### src/rtl/pc_sequencer.sv
// Fetch/program-flow controller: drives the ROM address, latches the instruction register and owns the return stack.
// Each transfer takes one cycle and costs one bubble; with en low, every register holds its value.
module pc_sequencer #(
  parameter int          ADDR_W      = 11,
  parameter int          STACK_DEPTH = 8,
  parameter logic [13:0] NOP_WORD    = 14'h0000
) (
  input  logic                         clk,
  input  logic                         rst,
  input  logic                         en,
  input  logic [13:0]                  rom_data,
  input  logic                         skip_cond,
  output logic [ADDR_W-1:0]            rom_addr,
  output logic [13:0]                  ir,
  output logic                         ir_valid,
  output logic [$clog2(STACK_DEPTH):0] stack_depth,
  output logic                         stack_ovf,
  output logic                         stack_unf
);

  localparam int                   SP_W      = $clog2(STACK_DEPTH);
  localparam int                   DEPTH_W   = SP_W + 1;
  localparam logic [DEPTH_W-1:0]   DEPTH_MAX = DEPTH_W'(STACK_DEPTH);
  localparam logic [DEPTH_W-1:0]   DEPTH_MIN = '0;

  logic [ADDR_W-1:0]  pc;
  logic [ADDR_W-1:0]  pc_seq;
  logic [ADDR_W-1:0]  pc_next;
  logic [ADDR_W-1:0]  pop_val;
  logic [ADDR_W-1:0]  stack_mem [STACK_DEPTH];
  logic [SP_W-1:0]    sp;
  logic [SP_W-1:0]    sp_inc;
  logic [SP_W-1:0]    sp_dec;
  logic [DEPTH_W-1:0] depth;

  logic op_goto;
  logic op_call;
  logic op_ret;
  logic op_skip;
  logic skip_taken;
  logic push;
  logic pop;
  logic flush;

  assign rom_addr    = pc;
  assign stack_depth = depth;

  // Only a real fetched word is decoded, so a bubble never starts a second transfer.
  always_comb begin
    op_goto    = ir_valid && (ir[13:11] == 3'b101);
    op_call    = ir_valid && (ir[13:11] == 3'b100);
    op_ret     = ir_valid && ((ir == 14'h0008) || (ir[13:10] == 4'b1101));
    op_skip    = ir_valid && ((ir[13:8] == 6'b001011) || (ir[13:8] == 6'b001111) ||
                              (ir[13:10] == 4'b0110)  || (ir[13:10] == 4'b0111));
    skip_taken = op_skip && skip_cond;
    push       = op_call;
    pop        = op_ret;
    flush      = op_goto || op_call || op_ret || skip_taken;
  end

  always_comb begin
    pc_seq  = pc + 1'b1;
    sp_inc  = sp + 1'b1;
    sp_dec  = sp - 1'b1;
    pop_val = stack_mem[sp_dec];
    pc_next = pc_seq;
    if (op_goto || op_call) begin
      pc_next = ir[ADDR_W-1:0];
    end else if (op_ret) begin
      pc_next = pop_val;
    end
  end

  always_ff @(posedge clk) begin
    if (rst) begin
      pc       <= '0;
      ir       <= NOP_WORD;
      ir_valid <= 1'b0;
    end else if (en) begin
      pc <= pc_next;
      if (flush) begin
        ir       <= NOP_WORD;
        ir_valid <= 1'b0;
      end else begin
        ir       <= rom_data;
        ir_valid <= 1'b1;
      end
    end
  end

  // Circular stack: overflow overwrites the oldest entry, underflow reads the wrapped slot.
  always_ff @(posedge clk) begin
    if (rst) begin
      sp        <= '0;
      depth     <= '0;
      stack_ovf <= 1'b0;
      stack_unf <= 1'b0;
    end else if (en) begin
      if (push) begin
        sp <= sp_inc;
        if (depth == DEPTH_MAX) begin
          stack_ovf <= 1'b1;
        end else begin
          depth <= depth + 1'b1;
        end
      end else if (pop) begin
        sp <= sp_dec;
        if (depth == DEPTH_MIN) begin
          stack_unf <= 1'b1;
        end else begin
          depth <= depth - 1'b1;
        end
      end
    end
  end

  // The pushed return address is the current pc, i.e. the CALL's own address + 1.
  always_ff @(posedge clk) begin
    if (!rst && en && push) begin
      stack_mem[sp] <= pc;
    end
  end

endmodule

### config.mk
export PLATFORM = ihp-sg13g2
export DESIGN_NAME = pc_sequencer
export DESIGN_NICKNAME = d
export VERILOG_FILES = /design/src/rtl/pc_sequencer.sv
export SDC_FILE = /design/constraint.sdc
export NUM_CORES = 1
export LEC_CHECK = 0
export BUFFER_PORTS_ARGS = -buffer_cell sg13g2_buf_2
export CORE_UTILIZATION = 35
export CTS_CLUSTER_SIZE = 7
export DETAILED_ROUTE_END_ITERATION = 7
export GPL_ROUTABILITY_DRIVEN = 1
export GPL_TIMING_DRIVEN = 0
export PLACE_DENSITY_LB_ADDON = 0.3
export SLEW_MARGIN = 30
export SYNTH_ARGS = -nofsm -noshare
export SYNTH_HDL_FRONTEND = slang
export SYNTH_SLANG_ARGS = --single-unit
### constraint.sdc
create_clock -name clk -period 1.6 [get_ports clk]
set_input_delay 0.16 -clock clk [delete_from_list [all_inputs] [get_ports clk]]
set_output_delay 0.16 -clock clk [all_outputs]
set_load 0.02 [all_outputs]
==> results of run 1 <==
-- worst register-to-register path: stages, from the launching register on --
cell and delay [ns]:
dfrbpq_1 0.19, buf_8 0.08, buf_4 0.10, nand3b_1 0.12
buf_4 0.10, buf_4 0.10, nor4_2 0.16, buf_8 0.13
nand2_2 0.06, buf_4 0.10, buf_4 0.12, mux2_1 0.15
-- layer usage --
metal / global-route usage [%] / part of all wire [%] / vias up
Metal5: 0.154 / 0.73 / -
Metal4: 0.177 / 2.1 / 6
Metal3: 12.4 / 47 / 85
Metal2: 16.2 / 51 / 2244
Metal1: - / - / 2591
-- synthesized netlist by cell type, drive strengths merged (7+ instances only) --
library cell,n,share of area (%)
a21o,8,0.88
a21oi,33,2.6
a221oi,16,2.0
a22oi,10,0.94
buf,55,4.9
dfrbpq,123,52
inv,10,0.47
mux2,106,17
mux4,14,4.6
nand2,42,2.9
nand3,24,1.9
nor2,35,2.3
nor2b,10,0.78
nor4,8,1.0
o21ai,22,1.7
xor2,7,0.88
-- worst max path at each step --
stage	slack, ns	start	end	cells past startpoint
after floorplan	0.32	ir[11]$_SDFFE_PP0P_	stack_depth[3]$_SDFFE_PP0P_	8
after global placement	0.11	ir_valid$_SDFFE_PP0P_	rom_addr[7]$_SDFFE_PP0P_	7
after detailed placement	-0.37	ir[12]$_SDFFE_PP0P_	stack_mem[4][4]$_DFFE_PP_	10
after CTS	0.003	ir[12]$_SDFFE_PP0P_	stack_mem[4][4]$_DFFE_PP_	11
after global routing	-0.008	ir[12]$_SDFFE_PP0P_	stack_mem[7][7]$_DFFE_PP_	11
final	0.08	ir[12]$_SDFFE_PP0P_	stack_mem[7][7]$_DFFE_PP_	11
-- placed cells by master (no fill, tap or decap), drive strengths merged --
cell	netlist	final
nand3b	3	3
a221oi	16	16
dlygate4sd3	0	14
nand2	42	42
or3	3	3
nand4	4	4
xnor2	4	4
and2	5	5
o21ai	22	22
nand3	24	24
mux2	106	106
nor2b	10	10
and3	2	2
nor3	5	5
a21o	8	8
dfrbpq	123	123
nand2b	5	5
mux4	14	14
inv	10	15
buf	55	208
or4	1	1
nor2	35	35
a21oi	33	33
nor4	8	8
tiehi	1	123
xor2	7	7
a22oi	10	10
or2	5	5
-- registers in the layout, indices dropped and copies added (netlist names) --
signal       cells
stack_depth      4
stack_ovf        1
stack_mem       88
stack_unf        1
ir              14
ir_valid         1
rom_addr        11
sp               3
-- power by group through the flow --
| stage | Sequential, mW | Combinational (mW) | Clock [mW] |
|---|---|---|---|
| floorplan | 4.32 | 0.210 | 0 |
| global placement | 4.31 | 0.336 | 0 |
| detailed placement | 4.31 | 0.357 | 0 |
| CTS | 4.28 | 0.384 | 4.19 |
| global route | 4.29 | 0.428 | 4.35 |
| finish | 4.28 | 0.394 | 4.17 |
-- stage by stage --
step | util (%) | cell area [sq um] | hold slack [ns] | std cells
6_report | 47.5 | 15300 | 0.101 | 855
5_1_grt | 47.5 | 15300 | 0.109 | 855
4_1_cts | 46.9 | 15100 | 0.0868 | 846
3_5_place_dp | 41.0 | 13200 | 0.281 | 774
3_3_place_gp | 40.0 | 12900 | 0.282 | 731
2_1_floorplan | - | 12500 | 0.269 | 683
-- cells by family after synthesis --
family | after synthesis
and+or+nand+nor | 152
DFF | 123
muxes | 120
AOI/OAI and AO/OA | 89
buffers and inverters | 65
xor gates and xnor gates | 11
other | 1
-- area by class of cell --
class,instances,area (sq um)
Sequential cell,123,6030
Timing Repair Buffer,118,1270
Fill cell,1842,16900
Buffer,55,604
Multi-Input combinational cell,372,4940
Clock buffer,49,1500
Tie cell,123,893
Inverter,10,54.4
Clock inverter,5,27.2
-- repair_timing --
action | CTS | global route
hold endpoints to repair | 14 | 0
setup buffers | 4 | 9
pin swaps | 3 | 4
hold buffers | 14 | 0
cloned | 0 | 0
endpoints found under the setup margin | 102 | 82
gates resized for setup | 27 | 18
==> metrics, run 1 <==
# H-tree levels 5; Seq/Total Area, Yosys 52.0%; post-synthesis mux area share 21.2%; Hold Path End rom_addr[9]$_SDFFE_PP0P_; yosys warns 1; r2r worst-path depth 11; Critical-path top delay cell dfrbpq_1; Comb pwr share 4.5%; Avg Inst Size Synth 20.6 sq um; Int Power 7.37 mW; routed length per instance 29.5 microns; #FFs+latches synth 123; drc violations 0; post-synthesis compound-gate area fraction 8.13%; Top cell by count, worst path buf_4; largest net degree at the start of global routing 17; diode count 0; worst slack, placed -0.371 ns; Total Power 8.84 mW; DIE HEIGHT 217 microns; hold path cells 4; Fmax 0.660 GHz; CP cell instances buf_8, buf_4, nand3b_1, buf_4, buf_4, nor4_2, buf_8, nand2_2, buf_4, buf_4, mux2_1; final WL 25.2 mm; R2R Path Start ir[12]$_SDFFE_PP0P_; via/cell ratio 5.76; Core Box Area 32,200 sq um; switching part of the total 16.6%; DP HPWL 18.5 mm; post-synthesis simple-gate area fraction 11.8%; P_leak 1160 nW; Syn Std Cell Area 11,600 sq um; PortBufs 48; Pre-Repair DR Iteration Count 5; Tapcells 0; clk slew on worst S/H paths 0.02 ns; global route total overflow 0; vias in the first global route 5,231; CP arrival 1.76 ns; CP top delay family buffers and inverters; share of power burned in registers 48.4%; final setup fails 0; Period Utilization, post-route 94.8%; Most used DFF post-synth dfrbpq_1; die boundary width 217 microns; wire length on Metal4 525 microns; Ports 50; Initial Utilization 35.9%; minimum clock period 1.52 ns; Slew headroom 85.2%; max-fanout violation count 1; pwr/cell area 577 nW/um^2; crit path buf inv count 7; sw power 1.47 mW; clk buf depth 3; status complete, but fails checks; Skew-Pair Late Insertion Delay 0.37 ns; Routed Metal2 length 12.7 mm; Metal3 WL post-DR 11.7 mm; Yosys cell types 33; first-pass GRT wire length 37.9 mm; XOR/XNOR share of the synthesized area 1.38%; crit end category flop; Crit Reg-Reg Endpoint stack_mem[7][7]$_DFFE_PP_; failing checks fanout limit; critical path fanouts, max 8; DIE AREA 47,000 sq um; share of layout cells above drive strength 1 19.2%; Startpoint Class flop; largest family of logic cells by synthesized area multiplexers; R2R Setup Slk 0.08 ns; row cnt 47; initial antenna violation count 0; Final Max Slew Viols 0; ANT nets after route 0; post-synthesis instance total 561; VDD IR max 7600 uV; GR Util All Layers 7.16%; Min-Delay Path Class primary input to flop; Clock Power Share 47.1%; skew final 0.0106 ns; CTS tree built; largest stage delay on the critical path 0.19 ns; WS Path Type flop to flop; number of CTS-inserted buffers 49; Area Growth Syn to Fin 32.2%; Hold Vio Cnt, Final 0; Tightest Pin Transition 0.372 ns; Final WS setup 0.0837 ns; setup TNS 0 ns; Root Driver buf_8; vias post-DR 4,926; DRT iter0 DRCs 231; Layout Nets 870; Max-cap violations 0; min-delay src rst; worst path required time 1.85 ns; routability cong. 0.504; CTS sink cnt 123
No activity file was read; power rests on OpenSTA's default activity.
==> run 2, diff against run 1 <==
--- a/config.mk
+++ b/config.mk
@@ -5,7 +5,9 @@
 export SDC_FILE = /design/constraint.sdc
 export NUM_CORES = 1
 export LEC_CHECK = 0
+export ABC_CLOCK_PERIOD_IN_PS = 1600
 export BUFFER_PORTS_ARGS = -buffer_cell sg13g2_buf_2
+export CORE_ASPECT_RATIO = 0.7
 export CORE_UTILIZATION = 35
 export CTS_CLUSTER_SIZE = 7
 export DETAILED_ROUTE_END_ITERATION = 7
==> metrics, run 2 (same netlist as run 1, synthesis figures left out) <==
status complete, but fails checks (unchanged); failing checks fanout limit (unchanged); CTS sink cnt 123 (unchanged); via/cell ratio 5.74 (was 5.76); sw power 1.47 mW (about the same); Initial Utilization 36.2% (was 35.9%); final WL 25.9 mm (was 25.2 mm); share of layout cells above drive strength 1 19.7% (was 19.2%); critical path fanouts, max 8 (unchanged); clk buf depth 3 (unchanged); routability cong. 0.491 (was 0.504); Period Utilization, post-route 96.7% (was 94.8%); die boundary width 252 microns (was 217 microns); Min-Delay Path Class primary input to flop (unchanged); Ports 50 (unchanged); # H-tree levels 5 (unchanged); Area Growth Syn to Fin 32.7% (was 32.2%); Pre-Repair DR Iteration Count 4 (was 5); CP arrival 1.78 ns (was 1.76 ns); Largest Register stack_mem (unchanged); Startpoint Class flop (unchanged); P_leak 1150 nW (was 1160 nW); # fillers 1,792 (was 1,842); max-fanout violation count 1 (unchanged); Int Power 7.37 mW (about the same); DIE HEIGHT 187 microns (was 217 microns); vias in the first global route 5,270 (was 5,231); commonest non-fill, non-tap cell in the layout tiehi; global route total overflow 0 (unchanged); crit end category flop (unchanged); row cnt 39 (was 47); Root Driver buf_8 (unchanged); Hold Vio Cnt, Final 0 (unchanged); Core Box Area 32,000 sq um (was 32,200 sq um); Comb pwr share 4.5% (about the same); Tapcells 0 (unchanged); Tightest Pin Transition 0.298 ns (was 0.372 ns); Layout Nets 876 (was 870); WS Path Type flop to flop (unchanged); post-layout util 48.0% (was 47.5%); skew final 0.00569 ns (was 0.0106 ns); GR Util All Layers 7.31% (was 7.16%); Fmax 0.646 GHz (was 0.660 GHz); DP HPWL 19.6 mm (was 18.5 mm); fin area 15,400 sq um (was 15,300 sq um); vias post-DR 4,941 (was 4,926); Clock Power Share 47.0% (was 47.1%); routed length per instance 30.1 microns (was 29.5 microns); CTS tree built (unchanged); number of CTS-inserted buffers 49 (unchanged); DIE AREA 47,300 sq um (was 47,000 sq um); Skew-Pair Late Insertion Delay 0.36 ns (was 0.37 ns); initial antenna violation count 0 (unchanged); Max-cap violations 0 (unchanged); drc violations 0 (unchanged); max reg flops 88 (unchanged); worst path required time 1.84 ns (was 1.85 ns); PortBufs 48 (unchanged); ANT nets after route 0 (unchanged); final setup fails 0 (unchanged); diode count 0 (unchanged); minimum clock period 1.55 ns (was 1.52 ns); DRT iter0 DRCs 257 (was 231); VDD IR max 4800 uV (was 7600 uV); first-pass GRT wire length 38.4 mm (was 37.9 mm); switching part of the total 16.6% (about the same); pwr/cell area 576 nW/um^2 (was 577 nW/um^2); most frequent cells in the layout 123 x tiehi, 122 x dfrbpq_1, 106 x mux2_1 (was 123 x dfrbpq_1, 123 x tiehi, 106 x mux2_1); Final Max Slew Viols 0 (unchanged); clk slew on worst S/H paths 0.02 ns (about the same); share of power burned in registers 48.4% (about the same); largest net degree at the start of global routing 17 (unchanged); Slew headroom 88.1% (was 85.2%); placed cell area 13,200 sq um (unchanged)
-- run 2: cell count changes in the layout (fill, tap and decap cells not counted), sizes merged --
cell and change:
buf +6
-- run 2: stage by stage --
| step | setup WS (ns) | hold WS (ns) | instances | TNS [ns] | power, mW |
|---|---|---|---|---|---|
| after floorplan | 0.316 | 0.269 | 683 | 0 | 4.53 |
| after global placement | 0.107 | 0.282 | 731 | 0 | 4.65 |
| after detailed placement | -0.448 | 0.290 | 774 | -26.43 | 4.68 |
| after CTS | 0.000583 | 0.123 | 845 | 0 | 8.84 |
| after global routing | -0.000486 | 0.150 | 861 | -0.000486 | 9.06 |
| final | 0.0522 | 0.141 | 861 | 0 | 8.84 |
-- run 2: power groups by stage --
stage / Sequential (mW) / Clock, mW / Combinational (mW)
floorplan: 4.32 / 0 / 0.210
global placement: 4.31 / 0 / 0.337
detailed placement: 4.31 / 0 / 0.361
CTS: 4.28 / 4.17 / 0.387
global route: 4.29 / 4.34 / 0.437
finish: 4.28 / 4.16 / 0.401
-- run 2: area by class of cell --
cell class / instances / area [sq um] / share of cell area [%]
clock inverters: 5 / 27.2 / 0.177
clock buffers: 49 / 1500 / 9.79
multi-input cells: 372 / 4940 / 32.1
tie cells: 123 / 893 / 5.81
flip-flops and latches: 123 / 6030 / 39.2
plain buffers: 55 / 597 / 3.88
repair buffers: 124 / 1320 / 8.62
inverters: 10 / 54.4 / 0.354
-- run 2: critical path: stages (launching register included) --
cell	delay, ns
dfrbpq_2	0.19
buf_8	0.08
buf_4	0.10
nand3b_1	0.12
buf_4	0.11
buf_8	0.08
nor4_2	0.13
buf_2	0.14
buf_8	0.09
nand2_2	0.06
buf_8	0.10
buf_8	0.09
mux2_1	0.14
-- run 2: worst paths after layout --
path | depth (start not counted) | startpoint | slack [ns] | to
setup reg to reg | 12 | ir[12]$_SDFFE_PP0P_ | 0.05 | stack_mem[0][10]$_DFFE_PP_
hold reg to reg | 2 | stack_ovf$_SDFFE_PP0P_ | 0.30 | stack_ovf$_SDFFE_PP0P_
hold / removal | 4 | rst | 0.14 | rom_addr[9]$_SDFFE_PP0P_
setup / recovery | 12 | ir[12]$_SDFFE_PP0P_ | 0.05 | stack_mem[0][10]$_DFFE_PP_
-- run 2: routing by layer --
layer	global-route usage, %	up-vias	routed length, microns
Metal5	0	-	0
Metal4	0.0287	0	364
Metal3	14.5	82	14000
Metal1	-	2607	-
Metal2	14.6	2252	11600
-- run 2: timing repair --
| action | CTS | global route |
|---|---|---|
| setup buffers | 3 | 16 |
| hold buffers | 14 | 0 |
| endpoints found under the setup margin | 103 | 84 |
| pin swaps | 2 | 4 |
| resized for setup | 27 | 23 |
| hold endpoints to repair | 14 | 0 |
==> run 3, diff against run 2 <==
--- a/config.mk
+++ b/config.mk
@@ -7,11 +7,12 @@
 export LEC_CHECK = 0
 export ABC_CLOCK_PERIOD_IN_PS = 1600
 export BUFFER_PORTS_ARGS = -buffer_cell sg13g2_buf_2
+export CELL_PAD_IN_SITES_DETAIL_PLACEMENT = 1
+export CELL_PAD_IN_SITES_GLOBAL_PLACEMENT = 1
 export CORE_ASPECT_RATIO = 0.7
-export CORE_UTILIZATION = 35
+export CORE_UTILIZATION = 45
 export CTS_CLUSTER_SIZE = 7
 export DETAILED_ROUTE_END_ITERATION = 7
-export GPL_ROUTABILITY_DRIVEN = 1
 export GPL_TIMING_DRIVEN = 0
 export PLACE_DENSITY_LB_ADDON = 0.3
 export SLEW_MARGIN = 30
==> metrics, run 3 (same netlist as run 1, synthesis figures left out) <==
row cnt 35 (was 39); Tightest Pin Transition 0.430 ns (was 0.298 ns); diode count 0 (unchanged); Final Max Slew Viols 0 (unchanged); drc violations 0 (unchanged); Startpoint Class flop (unchanged); Critical-path top delay cell dfrbpq_1 (was dfrbpq_2); largest stage delay on the critical path 0.19 ns (about the same); skew final 0.00988 ns (was 0.00569 ns); DIE AREA 38,400 sq um (was 47,300 sq um); Slew headroom 82.9% (was 88.1%); WS Path Type flop to flop (unchanged); DRT iter0 DRCs 222 (was 257); via/cell ratio 6.09 (was 5.74); routability cong. 0.473 (was 0.491); Skew-Pair Late Insertion Delay 0.37 ns (was 0.36 ns); WP depth 11 (was 12); Min-Delay Path Class primary input to flop (unchanged); DIE HEIGHT 169 microns (was 187 microns); Tapcells 0 (unchanged); switching part of the total 17.1% (was 16.6%); final setup fails 0 (unchanged); # H-tree levels 5 (unchanged); Period Utilization, post-route 97.6% (was 96.7%); worst path required time 1.82 ns (was 1.84 ns); Ports 50 (unchanged); final WL 29.5 mm (was 25.9 mm); Hold Vio Cnt, Final 0 (unchanged); Initial Utilization 45.8% (was 36.2%); Top cell by count, worst path buf_4 (was buf_8); die boundary width 227 microns (was 252 microns); CP arrival 1.78 ns (about the same); Area Growth Syn to Fin 33.3% (was 32.7%); vias in the first global route 5,608 (was 5,270); share of power burned in registers 48.2% (was 48.4%); Comb pwr share 4.7% (was 4.5%); fin area 15,400 sq um (about the same); RSZ-0062 raised after global routing yes; vias post-DR 5,269 (was 4,941); crit path buf inv count 6 (was 8); R2R Path Start ir[12]$_SDFFE_PP0P_ (unchanged); P_leak 639 nW (was 1150 nW); Root Driver buf_8 (unchanged); max-fanout violation count 1 (unchanged); ANT nets after route 0 (unchanged); DP HPWL 21.0 mm (was 19.6 mm); CTS sink cnt 123 (unchanged); Fmax 0.640 GHz (was 0.646 GHz); Total Power 8.90 mW (was 8.84 mW); r2r worst-path depth 11 (was 12); Clock Power Share 47.1% (was 47.0%); largest net degree at the start of global routing 17 (unchanged); pwr/cell area 576 nW/um^2 (about the same); sw power 1.52 mW (was 1.47 mW); crit end category flop (unchanged); CP top delay family buffers and inverters (unchanged); Layout Nets 880 (was 876); most frequent cells in the layout 123 x dfrbpq_1, 123 x tiehi, 106 x mux2_1 (was 123 x tiehi, 122 x dfrbpq_1, 106 x mux2_1); CTS tree built (unchanged); placed cell area 13,200 sq um (unchanged); global route total overflow 0 (unchanged); PortBufs 48 (unchanged); minimum clock period 1.56 ns (was 1.55 ns); CP cell instances buf_8, buf_4, nor2b_2, and3_1, buf_2, a21oi_1, buf_4, buf_4, buf_4, a21oi_1, a221oi_1 (was buf_8, buf_4, nand3b_1, buf_4, buf_8, nor4_2, buf_2, buf_8, nand2_2, buf_8, buf_8, mux2_1); status complete, but fails checks (unchanged); clk slew on worst S/H paths 0.03 ns (was 0.02 ns); max reg flops 88 (unchanged); Critical Path Source ir[12]$_SDFFE_PP0P_ (unchanged); Largest Register stack_mem (unchanged); routed length per instance 34.1 microns (was 30.1 microns); Pre-Repair DR Iteration Count 4 (unchanged); critical path fanouts, max 8 (unchanged); number of CTS-inserted buffers 49 (unchanged); failing checks fanout limit (unchanged); Multi-input gate area 4950 sq um (was 4940 sq um); Max-cap violations 0 (unchanged); VDD IR max 6550 uV (was 4800 uV); Int Power 7.38 mW (was 7.37 mW); first-pass GRT wire length 43.4 mm (was 38.4 mm); Reg area 6030 sq um (about the same); R2R Setup Slk 0.04 ns (was 0.05 ns); initial antenna violation count 0 (unchanged); Core Box Area 25,300 sq um (was 32,000 sq um); clk buf depth 3 (unchanged); share of layout cells above drive strength 1 19.4% (was 19.7%); Setup crit end rom_addr[8]$_SDFFE_PP0P_ (was stack_mem[0][10]$_DFFE_PP_); # fillers 1,548 (was 1,792); Crit Reg-Reg Endpoint rom_addr[8]$_SDFFE_PP0P_ (was stack_mem[0][10]$_DFFE_PP_); GR Util All Layers 10.1% (was 7.31%)
run 3: repair_timing:
action                                  4_1_cts  5_1_grt
setup buffers                                 2       21
hold buffers                                 14        0
gates resized for setup                      31       22
pin swaps                                     2        4
hold endpoints to repair                     14        0
endpoints found under the setup margin      115       82
run 3: through the flow:
stage / util [%] / setup TNS, ns / instances / hold WS [ns] / setup slack [ns]
floorplan: - / 0 / 683 / 0.269 / 0.316
global placement: 51.0 / 0 / 731 / 0.283 / 0.129
detailed placement: 52.3 / -29.80 / 774 / 0.286 / -0.452
CTS: 59.9 / 0 / 844 / 0.121 / 0.00302
global route: 61.1 / -0.0986 / 865 / 0.157 / -0.0570
finish: 61.1 / 0 / 865 / 0.160 / 0.0382
run 3: power groups by stage:
stage	registers, mW	logic [mW]	clock network [mW]
finish	4.28	0.421	4.19
global route	4.29	0.454	4.37
CTS	4.28	0.393	4.18
detailed placement	4.31	0.364	0
global placement	4.31	0.331	0
floorplan	4.32	0.210	0
run 3: how the worst min path moves through the flow:
stage	startpoint	to	slack (ns)	cells past startpoint
2_1_floorplan	rom_data[0]	ir[0]$_SDFFE_PP0P_	0.27	2
3_3_place_gp	stack_ovf$_SDFFE_PP0P_	stack_ovf$_SDFFE_PP0P_	0.28	2
3_5_place_dp	stack_ovf$_SDFFE_PP0P_	stack_ovf$_SDFFE_PP0P_	0.29	2
4_1_cts	rst	rom_addr[8]$_SDFFE_PP0P_	0.12	4
5_1_grt	rst	rom_addr[7]$_SDFFE_PP0P_	0.16	4
6_report	rst	rom_addr[8]$_SDFFE_PP0P_	0.16	4
run 3: cell type report:
class	count	area share, %
plain buffers	55	3.97
flip-flops and latches	123	39.0
clock buffers	49	9.74
tie cells	123	5.78
repair buffers	128	8.90
multi-input cells	372	32.1
clock inverters	5	0.176
inverters	10	0.353
run 3: per-layer routing:
metal / track usage (%) / up-vias / routed length (microns)
Metal5: 0 / - / 23
Metal4: 0.185 / 3 / 990
Metal3: 17.2 / 171 / 13500
Metal2: 23.6 / 2489 / 14900
Metal1: - / 2606 / -
run 3: worst min-delay path, delay by kind of cell:
kind / cells / cell delay (ns)
AOI/OAI and AO/OA: 2 / 0.13
buffers and inverters: 2 / 0.20
